### src/rtl/speaker_pwm_driver.sv
`default_nettype none
// +--------------------------------------------------------------------------+
// | speaker_pwm_driver                                                       |
// | Gain/saturate signed samples, queue them, and play them out as PWM duty  |
// | updated only on period boundaries, with amplifier enable and mute ramp.  |
// | Optional build macro: SPKR_DITHER_EN (LFSR dither before truncation).    |
// | Revision: 1.0                                                            |
// +--------------------------------------------------------------------------+
module speaker_pwm_driver #(
  parameter int DATA_W     = 16,
  parameter int PWM_W      = 8,
  parameter int PRESCALE   = 1,
  parameter int FIFO_DEPTH = 4
) (
  input  logic                          clk_in,
  input  logic                          rst_n_in,
  input  logic                          ready_in,
  input  logic [DATA_W-1:0]             signal_in,
  input  logic [2:0]                    vol_in,
  input  logic                          mute_in,
  output logic                          pwm_out,
  output logic                          aud_sd_out,
  output logic                          overflow_out,
  output logic [$clog2(FIFO_DEPTH):0]   fifo_level_out
);

  localparam int PTR_W  = $clog2(FIFO_DEPTH);
  localparam int LVL_W  = PTR_W + 1;
  localparam int G_W    = DATA_W + 7;
  localparam int FRAC_W = DATA_W - PWM_W;
  localparam logic [PWM_W-1:0]  MID     = {1'b1, {(PWM_W-1){1'b0}}};
  localparam logic [PWM_W-1:0]  CNT_MAX = '1;
  localparam logic [DATA_W-1:0] SAT_POS = {1'b0, {(DATA_W-1){1'b1}}};
  localparam logic [DATA_W-1:0] SAT_NEG = {1'b1, {(DATA_W-1){1'b0}}};

  typedef enum logic [1:0] {
    ST_OFF  = 2'd0,
    ST_RUN  = 2'd1,
    ST_MUTE = 2'd2
  } state_t;

  // Sample conversion: gain, saturate, optional dither, truncate, offset-binary
  logic signed [G_W-1:0] w_g;
  logic [DATA_W-1:0]     w_gsat;
  logic [DATA_W-1:0]     w_gfin;
  logic [PWM_W-1:0]      w_s;
  logic [PWM_W-1:0]      w_duty;
  logic                  w_unused;

  assign w_g = $signed({{7{signal_in[DATA_W-1]}}, signal_in}) <<< vol_in;

  always_comb begin
    if ((&w_g[G_W-1:DATA_W-1]) || !(|w_g[G_W-1:DATA_W-1])) begin
      w_gsat = w_g[DATA_W-1:0];
    end else if (w_g[G_W-1]) begin
      w_gsat = SAT_NEG;
    end else begin
      w_gsat = SAT_POS;
    end
  end

`ifdef SPKR_DITHER_EN
  logic [15:0]     lfsr_q;
  logic [DATA_W:0] w_dsum;

  assign w_dsum = {w_gsat[DATA_W-1], w_gsat} + {{(PWM_W+1){1'b0}}, lfsr_q[FRAC_W-1:0]};
  // Dither is non-negative, so only a positive overflow is possible
  assign w_gfin = (!w_dsum[DATA_W] && w_dsum[DATA_W-1]) ? SAT_POS : w_dsum[DATA_W-1:0];

  always_ff @(posedge clk_in or negedge rst_n_in) begin
    if (!rst_n_in) begin
      lfsr_q <= 16'hACE1;
    end else if (ready_in) begin
      lfsr_q <= {1'b0, lfsr_q[15:1]} ^ (lfsr_q[0] ? 16'hB400 : 16'h0000);
    end
  end
`else
  assign w_gfin = w_gsat;
`endif

  assign w_s      = w_gfin[DATA_W-1 -: PWM_W];
  assign w_duty   = {~w_s[PWM_W-1], w_s[PWM_W-2:0]};
  assign w_unused = ^w_gfin[FRAC_W-1:0];

  // PWM timebase
  logic [7:0]       presc_q;
  logic [PWM_W-1:0] cnt_q;
  logic             w_step;
  logic             w_tick;

  assign w_step = (presc_q == 8'(PRESCALE - 1));
  assign w_tick = w_step && (cnt_q == CNT_MAX);

  always_ff @(posedge clk_in or negedge rst_n_in) begin
    if (!rst_n_in) begin
      presc_q <= '0;
      cnt_q   <= '0;
    end else begin
      presc_q <= w_step ? 8'd0 : presc_q + 8'd1;
      if (w_step) begin
        cnt_q <= cnt_q + PWM_W'(1);
      end
    end
  end

  // Sample FIFO
  logic [PWM_W-1:0] mem_q [FIFO_DEPTH];
  logic [PTR_W-1:0] wr_ptr_q;
  logic [PTR_W-1:0] rd_ptr_q;
  logic [LVL_W-1:0] count_q;
  logic             overflow_q;
  logic             w_full;
  logic             w_empty;
  logic             w_push;
  logic             w_pop;
  state_t           state_q;

  assign w_full  = (count_q == LVL_W'(FIFO_DEPTH));
  assign w_empty = (count_q == '0);
  assign w_push  = ready_in && !w_full;
  assign w_pop   = w_tick && !w_empty && (state_q != ST_OFF);

  always_ff @(posedge clk_in) begin
    if (w_push) begin
      mem_q[wr_ptr_q] <= w_duty;
    end
  end

  always_ff @(posedge clk_in or negedge rst_n_in) begin
    if (!rst_n_in) begin
      wr_ptr_q   <= '0;
      rd_ptr_q   <= '0;
      count_q    <= '0;
      overflow_q <= 1'b0;
    end else begin
      if (w_push) begin
        wr_ptr_q <= wr_ptr_q + PTR_W'(1);
      end
      if (w_pop) begin
        rd_ptr_q <= rd_ptr_q + PTR_W'(1);
      end
      if (w_push && !w_pop) begin
        count_q <= count_q + LVL_W'(1);
      end else if (!w_push && w_pop) begin
        count_q <= count_q - LVL_W'(1);
      end
      if (ready_in && w_full) begin
        overflow_q <= 1'b1;
      end
    end
  end

  // Control FSM with level and registered pin outputs
  logic [PWM_W-1:0] level_q;
  logic             pwm_q;
  logic             aud_sd_q;

  always_ff @(posedge clk_in or negedge rst_n_in) begin
    if (!rst_n_in) begin
      state_q  <= ST_OFF;
      level_q  <= MID;
      pwm_q    <= 1'b0;
      aud_sd_q <= 1'b0;
    end else begin
      pwm_q <= (cnt_q < level_q);
      case (state_q)
        ST_OFF: begin
          level_q <= MID;
          if (!w_empty) begin
            state_q  <= ST_RUN;
            aud_sd_q <= 1'b1;
          end
        end
        ST_RUN: begin
          if (w_pop) begin
            level_q <= mem_q[rd_ptr_q];
          end
          if (mute_in) begin
            state_q <= ST_MUTE;
          end
        end
        ST_MUTE: begin
          if (w_tick) begin
            if (!mute_in) begin
              state_q <= ST_RUN;
              if (!w_empty) begin
                level_q <= mem_q[rd_ptr_q];
              end
            end else if (level_q > MID) begin
              level_q <= level_q - PWM_W'(1);
            end else if (level_q < MID) begin
              level_q <= level_q + PWM_W'(1);
            end
          end
        end
        default: begin
          state_q  <= ST_OFF;
          level_q  <= MID;
          aud_sd_q <= 1'b0;
        end
      endcase
    end
  end

  assign pwm_out        = pwm_q;
  assign aud_sd_out     = aud_sd_q;
  assign overflow_out   = overflow_q;
  assign fifo_level_out = count_q;

endmodule
`default_nettype wire
### config.mk
export PLATFORM = ihp-sg13g2
export DESIGN_NAME = speaker_pwm_driver
export DESIGN_NICKNAME = d
export VERILOG_FILES = /design/src/rtl/speaker_pwm_driver.sv
export SDC_FILE = /design/constraint.sdc
export NUM_CORES = 1
export LEC_CHECK = 0
export ABC_AREA = 0
export BUFFER_PORTS_ARGS = -buffer_cell sg13g2_buf_2
export CELL_PAD_IN_SITES_DETAIL_PLACEMENT = 1
export CELL_PAD_IN_SITES_GLOBAL_PLACEMENT = 2
export CORE_MARGIN = 20
export CORE_UTILIZATION = 38
export DETAILED_ROUTE_END_ITERATION = 10
export PLACE_DENSITY = 0.9
export SYNTH_ARGS = -nofsm -noshare
export SYNTH_HDL_FRONTEND = slang
export SYNTH_SLANG_ARGS = --single-unit
### constraint.sdc
create_clock -name clk_in -period 1.3 [get_ports clk_in]
set_clock_uncertainty 0.15 [all_clocks]
set_input_delay 0.13 -clock clk_in [delete_from_list [all_inputs] [get_ports clk_in]]
set_output_delay 0.13 -clock clk_in [all_outputs]
set_load 0.02 [all_outputs]
==> impl_metrics.json, run 1 <==
{
  "critPathMostFrequentCell": "o21ai_1",
  "hold_class": "input pin to register",
  "yosysTopAreaCellShare": 0.439,
  "nNetsFinal": 636,
  "synth_warnings": 1,
  "failed_checks": "fanout limit, setup timing",
  "slew_headroom": 0.899,
  "gr-usage-all-layers": 0.0722,
  "slowest_stage": "and4_1",
  "fin_util": 0.509,
  "syn_inst": 451,
  "ys_top_cells_by_area": "dfrbpq_1, o21ai_1, mux4_1",
  "cp_max_fo": 7,
  "ys.flop_type": "dfrbpq_1",
  "finalCritPeriodShare": 1.13,
  "drv_fanout": 1,
  "slowest_delay_ns": 0.19,
  "synthDistinctLibCells": 34,
  "ant_nets": 0,
  "netlist_area_sq_um": 7580,
  "grt_max_degree": 17,
  "timing.rr.start": "cnt_q[1]",
  "clk_latency_ns": 0.30,
  "die_y_um": 181,
  "power.total_mw": 9.29,
  "max_freq_ghz": 0.680,
  "cts_tree": "done",
  "port_buffers": 27,
  "grt_pass1_wl_um": 27300,
  "die_w_um": 181,
  "critPathCaptureType": "register",
  "setup_ws_ns": -0.172,
  "holdWs_ns": 0.0686,
  "cellPowerDensity_nw_per_um2": 953,
  "io_pins": 29,
  "synth_seq_area_share": 0.439,
  "crit_chain": "and4_1, nand4_1, o21ai_1, nand3_1, buf_4, buf_8, o21ai_1",
  "r2r_cells": 7,
  "critPathLaunch": "cnt_q[1]",
  "first_global_vias": 3976,
  "maxUsedRoutingLayer": "Metal4",
  "clkTransAtPathRegs_ns": 0.03,
  "critPathBufInv": 2,
  "ir_worst_vdd_v": 0.0120,
  "maxCapViolations": 0,
  "path_class": "register to register",
  "cts_inserted_buffers": 17,
  "grt-ovfl-total": 0,
  "routed_wl_um": 17200,
  "synth-seq-cells": 68,
  "wire_per_inst_um": 27.7,
  "metal4_length_um": 512,
  "clk_path_buf_depth": 2,
  "wl_metal2_um": 10300,
  "yosys.area.top_type": "dfrbpq_1",
  "finalCriticalPeriod_ns": 1.47,
  "vias": 3878,
  "worst-path-stages": 7,
  "hold_viol": 0,
  "antenna_cells": 0,
  "grt_antenna_before_repair": 0,
  "cellLeakagePower_nw": 591,
  "crit_family": "simple AND/OR/NAND/NOR gates",
  "n_tap_cell": 0,
  "cts_root_buf": "buf_8",
  "area_delta_synth_final_pct": 28.6,
  "drtPass1Iterations": 4,
  "avgSynthCellArea_sq_um": 16.8,
  "fp-row-count": 36,
  "status": "finished, violations left",
  "via_per_inst": 6.22,
  "rsz0062_at_grt": "true",
  "crit_required_ns": 1.31,
  "hpwl_um": 12400,
  "hold_path.startpoint": "vol_in[2]",
  "report.final.slew_viol_count": 0,
  "design.core.area_sq_um": 19100,
  "initial_core_util": 0.396,
  "crit_path_start_kind": "register",
  "wl_metal3_um": 6390,
  "initialDrtViolationCount": 226,
  "placed_area_sq_um": 8660,
  "drc": 0,
  "fin_tns_setup_ns": -1.99,
  "arrival_ns": 1.48,
  "holdPathStages": 4,
  "h-tree-depth": 4,
  "gp_congestion": 0.508,
  "max_slew.worst_pin.slew_ns": 0.253,
  "layout-drive-gt1-share": 0.191,
  "finalSetupViolCount": 18,
  "final_area_sq_um": 9750,
  "cts.sinks": 68,
  "dieArea_sq_um": 32900,
  "fillCellCount": 1286
}
## where the power goes
group / internal [mW] / switching, mW
sequential: 3.77 / 0.318
combinational: 1.18 / 1.34
clock: 1.87 / 0.820
total: 6.81 / 2.48
## stage by stage
| step | instances | setup WS (ns) |
|---|---|---|
| after floorplan | 482 | -0.0825 |
| after global placement | 578 | -0.165 |
| after detailed placement | 578 | -0.228 |
| after CTS | 622 | -0.222 |
| after global routing | 623 | -0.327 |
| final | 623 | -0.172 |
## state kept, by name, summed over array words and instances, names as in the netlist, 2 cells and up
register / count
rd_ptr_q: 2
mem_q: 32
level_q: 8
presc_q: 8
wr_ptr_q: 2
state_q: 2
fifo_level_out: 3
cnt_q: 8
## cells by family after synthesis
| group | count (synthesis) | synth area share |
|---|---|---|
| AND/OR/NAND/NOR | 159 | 0.194 |
| AO/OA/AOI/OAI | 116 | 0.145 |
| flip-flops | 68 | 0.439 |
| buffers and inverters | 51 | 0.0610 |
| multiplexers | 33 | 0.116 |
| XOR/XNOR | 23 | 0.0440 |
| other | 1 | 0.000957 |
## final cells by class
cell class,count,area [sq um],area share
multi-input cells,331,3880,0.397
flip-flops and latches,68,3350,0.343
repair buffers,147,1390,0.143
clock buffers,17,749,0.0769
tie cells,32,232,0.0238
inverters,16,88.9,0.00912
clock inverters,12,65.3,0.00670
## layout by cell type (no fill, tap or decap), drive strengths merged
cell	n
a21o	4
a21oi	39
a221oi	2
a22oi	7
and2	16
and4	3
buf	160
dfrbpq	68
dlygate4sd2	1
dlygate4sd3	3
inv	28
mux2	19
mux4	14
nand2	34
nand2b	18
nand3	17
nand3b	5
nand4	8
nor2	24
nor2b	8
nor3	12
nor4	4
o21ai	64
or2	7
or3	1
or4	2
tiehi	32
xnor2	17
xor2	6
## routing by layer
metal   track usage  vias to the layer above
Metal5            0                        -
Metal4     0.000545                        0
Metal3       0.0932                       88
Metal2        0.209                     1830
Metal1            -                     1960
## final timing paths
kind,to,slack [ns]
worst max-delay path,level_q[4],-0.17
min in group asynchronous,presc_q[5],0.28
max in group asynchronous,wr_ptr_q[0],0.39
worst min register to register,overflow_out,0.14
worst max register to register,level_q[4],-0.17
worst min-delay path,mem_q[0][3],0.07
## worst reg2reg max path, stage by stage, from the launching register on
cell and delay (ns):
dfrbpq_1 0.18, and4_1 0.19, nand4_1 0.17, o21ai_1 0.15, nand3_1 0.18, buf_4 0.14
buf_8 0.08, o21ai_1 0.10
## timing repair
| item | CTS | global route |
|---|---|---|
| setup buffers | 12 | 7 |
| hold endpoints to repair | 8 | 0 |
| endpoints found under the setup margin | 33 | 48 |
| hold buffers | 4 | 0 |
| gates resized for setup | 11 | 23 |
| pin swaps | 15 | 19 |
## cells in the mapped netlist, drive strengths merged, types with 8 or more instances
| library cell | n |
|---|---|
| o21ai | 64 |
| a21oi | 39 |
| and2 | 16 |
| buf | 35 |
| nor2 | 24 |
| dfrbpq | 68 |
| nand2b | 18 |
| inv | 16 |
| mux2 | 19 |
| nand2 | 34 |
| nand4 | 8 |
| nand3 | 17 |
| nor3 | 12 |
| nor2b | 8 |
| xnor2 | 17 |
| mux4 | 14 |
No activity file was read; power rests on OpenSTA's default activity.
==> run 2: changes to the inputs <==
--- a/config.mk
+++ b/config.mk
@@ -10,9 +10,9 @@
 export CELL_PAD_IN_SITES_DETAIL_PLACEMENT = 1
 export CELL_PAD_IN_SITES_GLOBAL_PLACEMENT = 2
 export CORE_MARGIN = 20
-export CORE_UTILIZATION = 38
+export CORE_UTILIZATION = 45
 export DETAILED_ROUTE_END_ITERATION = 10
-export PLACE_DENSITY = 0.9
+export PLACE_DENSITY = 0.95
 export SYNTH_ARGS = -nofsm -noshare
 export SYNTH_HDL_FRONTEND = slang
 export SYNTH_SLANG_ARGS = --single-unit
==> constraint.sdc (replaced) <==
create_clock -name clk_in -period 1.9 [get_ports clk_in]
set_clock_uncertainty 0.15 [all_clocks]
set_input_delay 0.19 -clock clk_in [delete_from_list [all_inputs] [get_ports clk_in]]
set_output_delay 0.19 -clock clk_in [all_outputs]
set_load 0.02 [all_outputs]
==> impl_metrics.json, run 2 (synthesis results as in run 1) <==
{
  "status": "finished, violations left",
  "failed_checks": "fanout limit",
  "r2r_slack_ns": 0.29,
  "largest_reg_flops": 32,
  "finalCriticalPeriod_ns": 1.61,
  "r2r_cells": 7,
  "via_per_inst": 6.28,
  "path_class": "register to register",
  "gr-usage-all-layers": 0.0672,
  "power.total_mw": 5.24,
  "arrival_ns": 1.67,
  "grt_max_degree": 17,
  "critPathCaptureType": "register",
  "cts_tree": "done",
  "hold_viol": 0,
  "cellPowerDensity_nw_per_um2": 622,
  "grt_antenna_before_repair": 0,
  "r2r_end": "level_q[3]",
  "grt-ovfl-total": 0,
  "layout-drive-gt1-share": 0.100,
  "cts_inserted_buffers": 17,
  "ant_nets": 0,
  "cellLeakagePower_nw": 474,
  "crit_path_start_kind": "register",
  "crit_required_ns": 1.95,
  "n_tap_cell": 0,
  "clkTransAtPathRegs_ns": 0.03,
  "max_slew.worst_pin.slew_ns": 0.305,
  "fin_tns_setup_ns": 0,
  "critPathLaunch": "presc_q[4]",
  "first_global_vias": 3500,
  "regMostFlops": "mem_q",
  "routed_wl_um": 13600,
  "area_delta_synth_final_pct": 11.1,
  "cp_max_fo": 7,
  "antenna_cells": 0,
  "io_pins": 29,
  "grt_pass1_wl_um": 22400,
  "max_freq_ghz": 0.620,
  "slew_headroom": 0.879,
  "wire_per_inst_um": 25.3,
  "finalSetupViolCount": 0,
  "crit_end": "level_q[3]",
  "die_w_um": 170,
  "vias": 3381,
  "timing.rr.start": "presc_q[4]",
  "mostFrequentLayoutCells": "dfrbpq_1, o21ai_1, a21oi_1",
  "gp_congestion": 0.511,
  "clk_path_buf_depth": 2,
  "initial_core_util": 0.469,
  "hold_class": "input pin to register",
  "clk_latency_ns": 0.33,
  "drv_fanout": 1,
  "rsz0062_at_grt": "false",
  "dieArea_sq_um": 28800,
  "layout_commonest_cell": "dfrbpq_1",
  "cts.sinks": 68,
  "hpwl_um": 10500,
  "port_buffers": 27,
  "cts_root_buf": "buf_4",
  "design.core.area_sq_um": 16200,
  "post-cts-setup-buffers": 0,
  "finalCritPeriodShare": 0.849,
  "maxCapViolations": 0,
  "fillCellCount": 1093,
  "die_y_um": 170,
  "report.final.slew_viol_count": 0,
  "nNetsFinal": 551,
  "drtPass1Iterations": 4,
  "ir_worst_vdd_v": 0.00639,
  "drc": 0,
  "initialDrtViolationCount": 183,
  "h-tree-depth": 4,
  "fp-row-count": 33
}
[run 2: cell count changes in the layout (fill, tap and decap cells not counted), sizes merged]
cell	previous run	this run
dlygate4sd3	3	4
dlygate4sd2	1	0
buf	160	75
[run 2: area by class of cell]
type                            count  area (sq um)  share of cell area
Multi-Input combinational cell    331          3780               0.449
Tie cell                           32           232              0.0276
Inverter                           16          87.1              0.0103
Timing Repair Buffer               62           535              0.0635
Clock inverter                     12          65.3             0.00775
Clock buffer                       17           392              0.0465
Sequential cell                    68          3330               0.395
[run 2: what timing repair did]
item                                   CTS  global route
hold buffers                             4             0
resized for setup                        0             0
endpoints found under the hold margin   12             0
[run 2: report_power, final]
part	switching (mW)	internal, mW	total (mW)
combinational	0.777	0.608	1.39
sequential	0.216	2.57	2.79
clock	0.420	0.653	1.07
[run 2: metal layers]
layer,global-route usage,up-vias,routed length (um)
Metal2,0.189,1557,8130
Metal4,0,0,182
Metal3,0.0916,36,5300
Metal5,0,-,0
Metal1,-,1788,-
[run 2: worst max-delay path: stages (launching register included)]
cell	delay, ns
dfrbpq_1	0.22
nor4_2	0.21
nand4_1	0.19
o21ai_1	0.13
nand3_1	0.18
buf_1	0.18
buf_1	0.13
o21ai_1	0.09
[run 2: through the flow]
stage          setup WS (ns)   util  instance area [sq um]  cells  hold WS (ns)
6_report               0.286  0.521                   8430    538         0.130
3_5_place_dp           0.197  0.489                   7900    505         0.130
4_1_cts                0.274  0.521                   8430    538         0.119
2_1_floorplan          0.482      -                   7810    482         0.112
3_3_place_gp           0.244  0.489                   7900    505         0.121
5_1_grt               0.0930  0.521                   8430    538         0.151
[run 2: how the worst min path moves through the flow]
stage | start | to | slack, ns | cells past startpoint
floorplan | mem_q[1][7] | mem_q[1][7] | 0.11 | 2
global placement | mem_q[3][7] | mem_q[3][7] | 0.12 | 2
detailed placement | overflow_out | overflow_out | 0.13 | 1
CTS | vol_in[2] | mem_q[2][3] | 0.12 | 4
global route | overflow_out | overflow_out | 0.15 | 1
finish | vol_in[2] | mem_q[1][3] | 0.13 | 4
==> run 3: changes to the inputs <==
--- a/config.mk
+++ b/config.mk
@@ -10,9 +10,9 @@
 export CELL_PAD_IN_SITES_DETAIL_PLACEMENT = 1
 export CELL_PAD_IN_SITES_GLOBAL_PLACEMENT = 2
 export CORE_MARGIN = 20
-export CORE_UTILIZATION = 45
+export CORE_UTILIZATION = 42
 export DETAILED_ROUTE_END_ITERATION = 10
-export PLACE_DENSITY = 0.95
+export PLACE_DENSITY = 0.93
 export SYNTH_ARGS = -nofsm -noshare
 export SYNTH_HDL_FRONTEND = slang
 export SYNTH_SLANG_ARGS = --single-unit
==> constraint.sdc (replaced) <==
create_clock -name clk_in -period 1.6 [get_ports clk_in]
set_clock_uncertainty 0.15 [all_clocks]
set_input_delay 0.16 -clock clk_in [delete_from_list [all_inputs] [get_ports clk_in]]
set_output_delay 0.16 -clock clk_in [all_outputs]
set_load 0.02 [all_outputs]
==> impl_metrics.json, run 3 (synthesis results as in run 1) <==
{
  "layout_commonest_cell": "dfrbpq_1",
  "fp-row-count": 34,
  "grt_max_degree": 17,
  "hold_class": "input pin to register",
  "status": "finished, violations left",
  "timing.rr.start": "presc_q[5]",
  "crit_path_start_kind": "register",
  "regMostFlops": "mem_q",
  "gp_congestion": 0.510,
  "first_global_vias": 3607,
  "crit_family": "simple AND/OR/NAND/NOR gates",
  "mostFrequentLayoutCells": "dfrbpq_1, o21ai_1, buf_1",
  "placed_area_sq_um": 8100,
  "drtPass1Iterations": 4,
  "r2r_slack_ns": 0.08,
  "initialDrtViolationCount": 134,
  "finalSetupViolCount": 0,
  "finalCritPeriodShare": 0.948,
  "place_inst": 520,
  "io_pins": 29,
  "report.final.slew_viol_count": 0,
  "layout-drive-gt1-share": 0.122,
  "initial_core_util": 0.441,
  "cts_root_buf": "buf_4",
  "grt_antenna_before_repair": 0,
  "ir_worst_vdd_v": 0.00819,
  "pre_cts_slack_ns": -0.0234,
  "wire_per_inst_um": 26.3,
  "critPathBufInv": 2,
  "drv_fanout": 1,
  "maxCapViolations": 0,
  "critPathLaunch": "presc_q[5]",
  "vias": 3514,
  "cts_tree": "done",
  "path_class": "register to register",
  "r2r_cells": 8,
  "crit_chain": "nor4_2, nand4_1, buf_2, buf_1, nor3_2, nand3b_1, mux2_1, nor2b_1",
  "gr-usage-all-layers": 0.0667,
  "layout.cells.non_filler": 559,
  "max_slew.worst_pin.slew_ns": 0.302,
  "cts_inserted_buffers": 17,
  "area_delta_synth_final_pct": 14.4,
  "antenna_cells": 0,
  "drc": 0,
  "slowest_stage": "dfrbpq_1",
  "clkTransAtPathRegs_ns": 0.03,
  "critPathCaptureType": "register",
  "cp_max_fo": 4,
  "arrival_ns": 1.58,
  "worst-path-stages": 8,
  "final_area_sq_um": 8670,
  "cellLeakagePower_nw": 526,
  "grt-ovfl-total": 0,
  "dieArea_sq_um": 30400,
  "n_tap_cell": 0,
  "hpwl_um": 11000,
  "finalCriticalPeriod_ns": 1.52,
  "grt_pass1_wl_um": 23700,
  "die_w_um": 174,
  "cts.sinks": 68,
  "crit_end": "fifo_level_out[2]",
  "slew_headroom": 0.880,
  "clk_path_buf_depth": 2,
  "ant_nets": 0,
  "h-tree-depth": 4,
  "cellPowerDensity_nw_per_um2": 729,
  "port_buffers": 27,
  "clk_latency_ns": 0.33,
  "r2r_end": "fifo_level_out[2]",
  "setup_ws_ns": 0.0835,
  "failed_checks": "fanout limit",
  "routed_wl_um": 14700,
  "die_y_um": 174,
  "nNetsFinal": 572,
  "crit_required_ns": 1.67,
  "via_per_inst": 6.29,
  "hold_viol": 0,
  "slowest_delay_ns": 0.22,
  "design.core.area_sq_um": 17200,
  "max_freq_ghz": 0.659,
  "largest_reg_flops": 32
}
-- run 3: cell types whose count changed in the layout (fill, tap and decap cells not counted) --
cell   delta
buf_1     +7
buf_8     +4
buf_2     +8
buf_4     +2
-- run 3: cell type report --
cell class              count  area [sq um]
fillers                  1165          8540
flip-flops and latches     68          3330
repair buffers             83           782
clock buffers              17           392
tie cells                  32           232
clock inverters            12          65.3
inverters                  16          87.1
multi-input cells         331          3780
-- run 3: routing by layer --
metal,wire (um),global-route usage,share of wire,vias up
Metal1,-,-,-,1830
Metal4,334,0,0.023,2
Metal5,3,0,0.00020,-
Metal3,5610,0.0913,0.38,59
Metal2,8750,0.187,0.60,1623
-- run 3: worst min path at each step --
stage | start | endpoint | depth (start not counted)
6_report | vol_in[2] | mem_q[0][0] | 4
5_1_grt | vol_in[2] | mem_q[0][0] | 4
4_1_cts | vol_in[2] | mem_q[0][3] | 4
3_5_place_dp | overflow_out | overflow_out | 1
3_3_place_gp | mem_q[3][7] | mem_q[3][7] | 2
2_1_floorplan | rst_n_in | aud_sd_out | 0
-- run 3: stage by stage --
stage	hold WS (ns)	utilization	power [mW]	TNS (ns)
final	0.0964	0.504	6.32	0
after global routing	0.0967	0.504	6.67	-0.0156
after CTS	0.0888	0.501	6.34	0
after detailed placement	0.130	0.470	5.03	-0.0449
after global placement	0.123	0.470	4.93	0
after floorplan	0.107	-	4.62	0
-- run 3: repair_timing --
item / CTS / global route
endpoints found under the hold margin: 11 / 0
gates resized for setup: 0 / 3
hold buffers: 4 / 0
setup buffers: 0 / 6
setup endpoints to repair: 0 / 10
-- run 3: where the power goes --
group	internal (mW)	switching (mW)	total (mW)
clock	0.776	0.508	1.28
combinational	0.784	0.938	1.72
sequential	3.05	0.261	3.31
total	4.61	1.71	6.32
-- run 3: worst min-delay path, cell delays in order --
cell	delay, ns
buf_2	0.11
mux4_1	0.12
nand2_1	0.08
o21ai_1	0.07
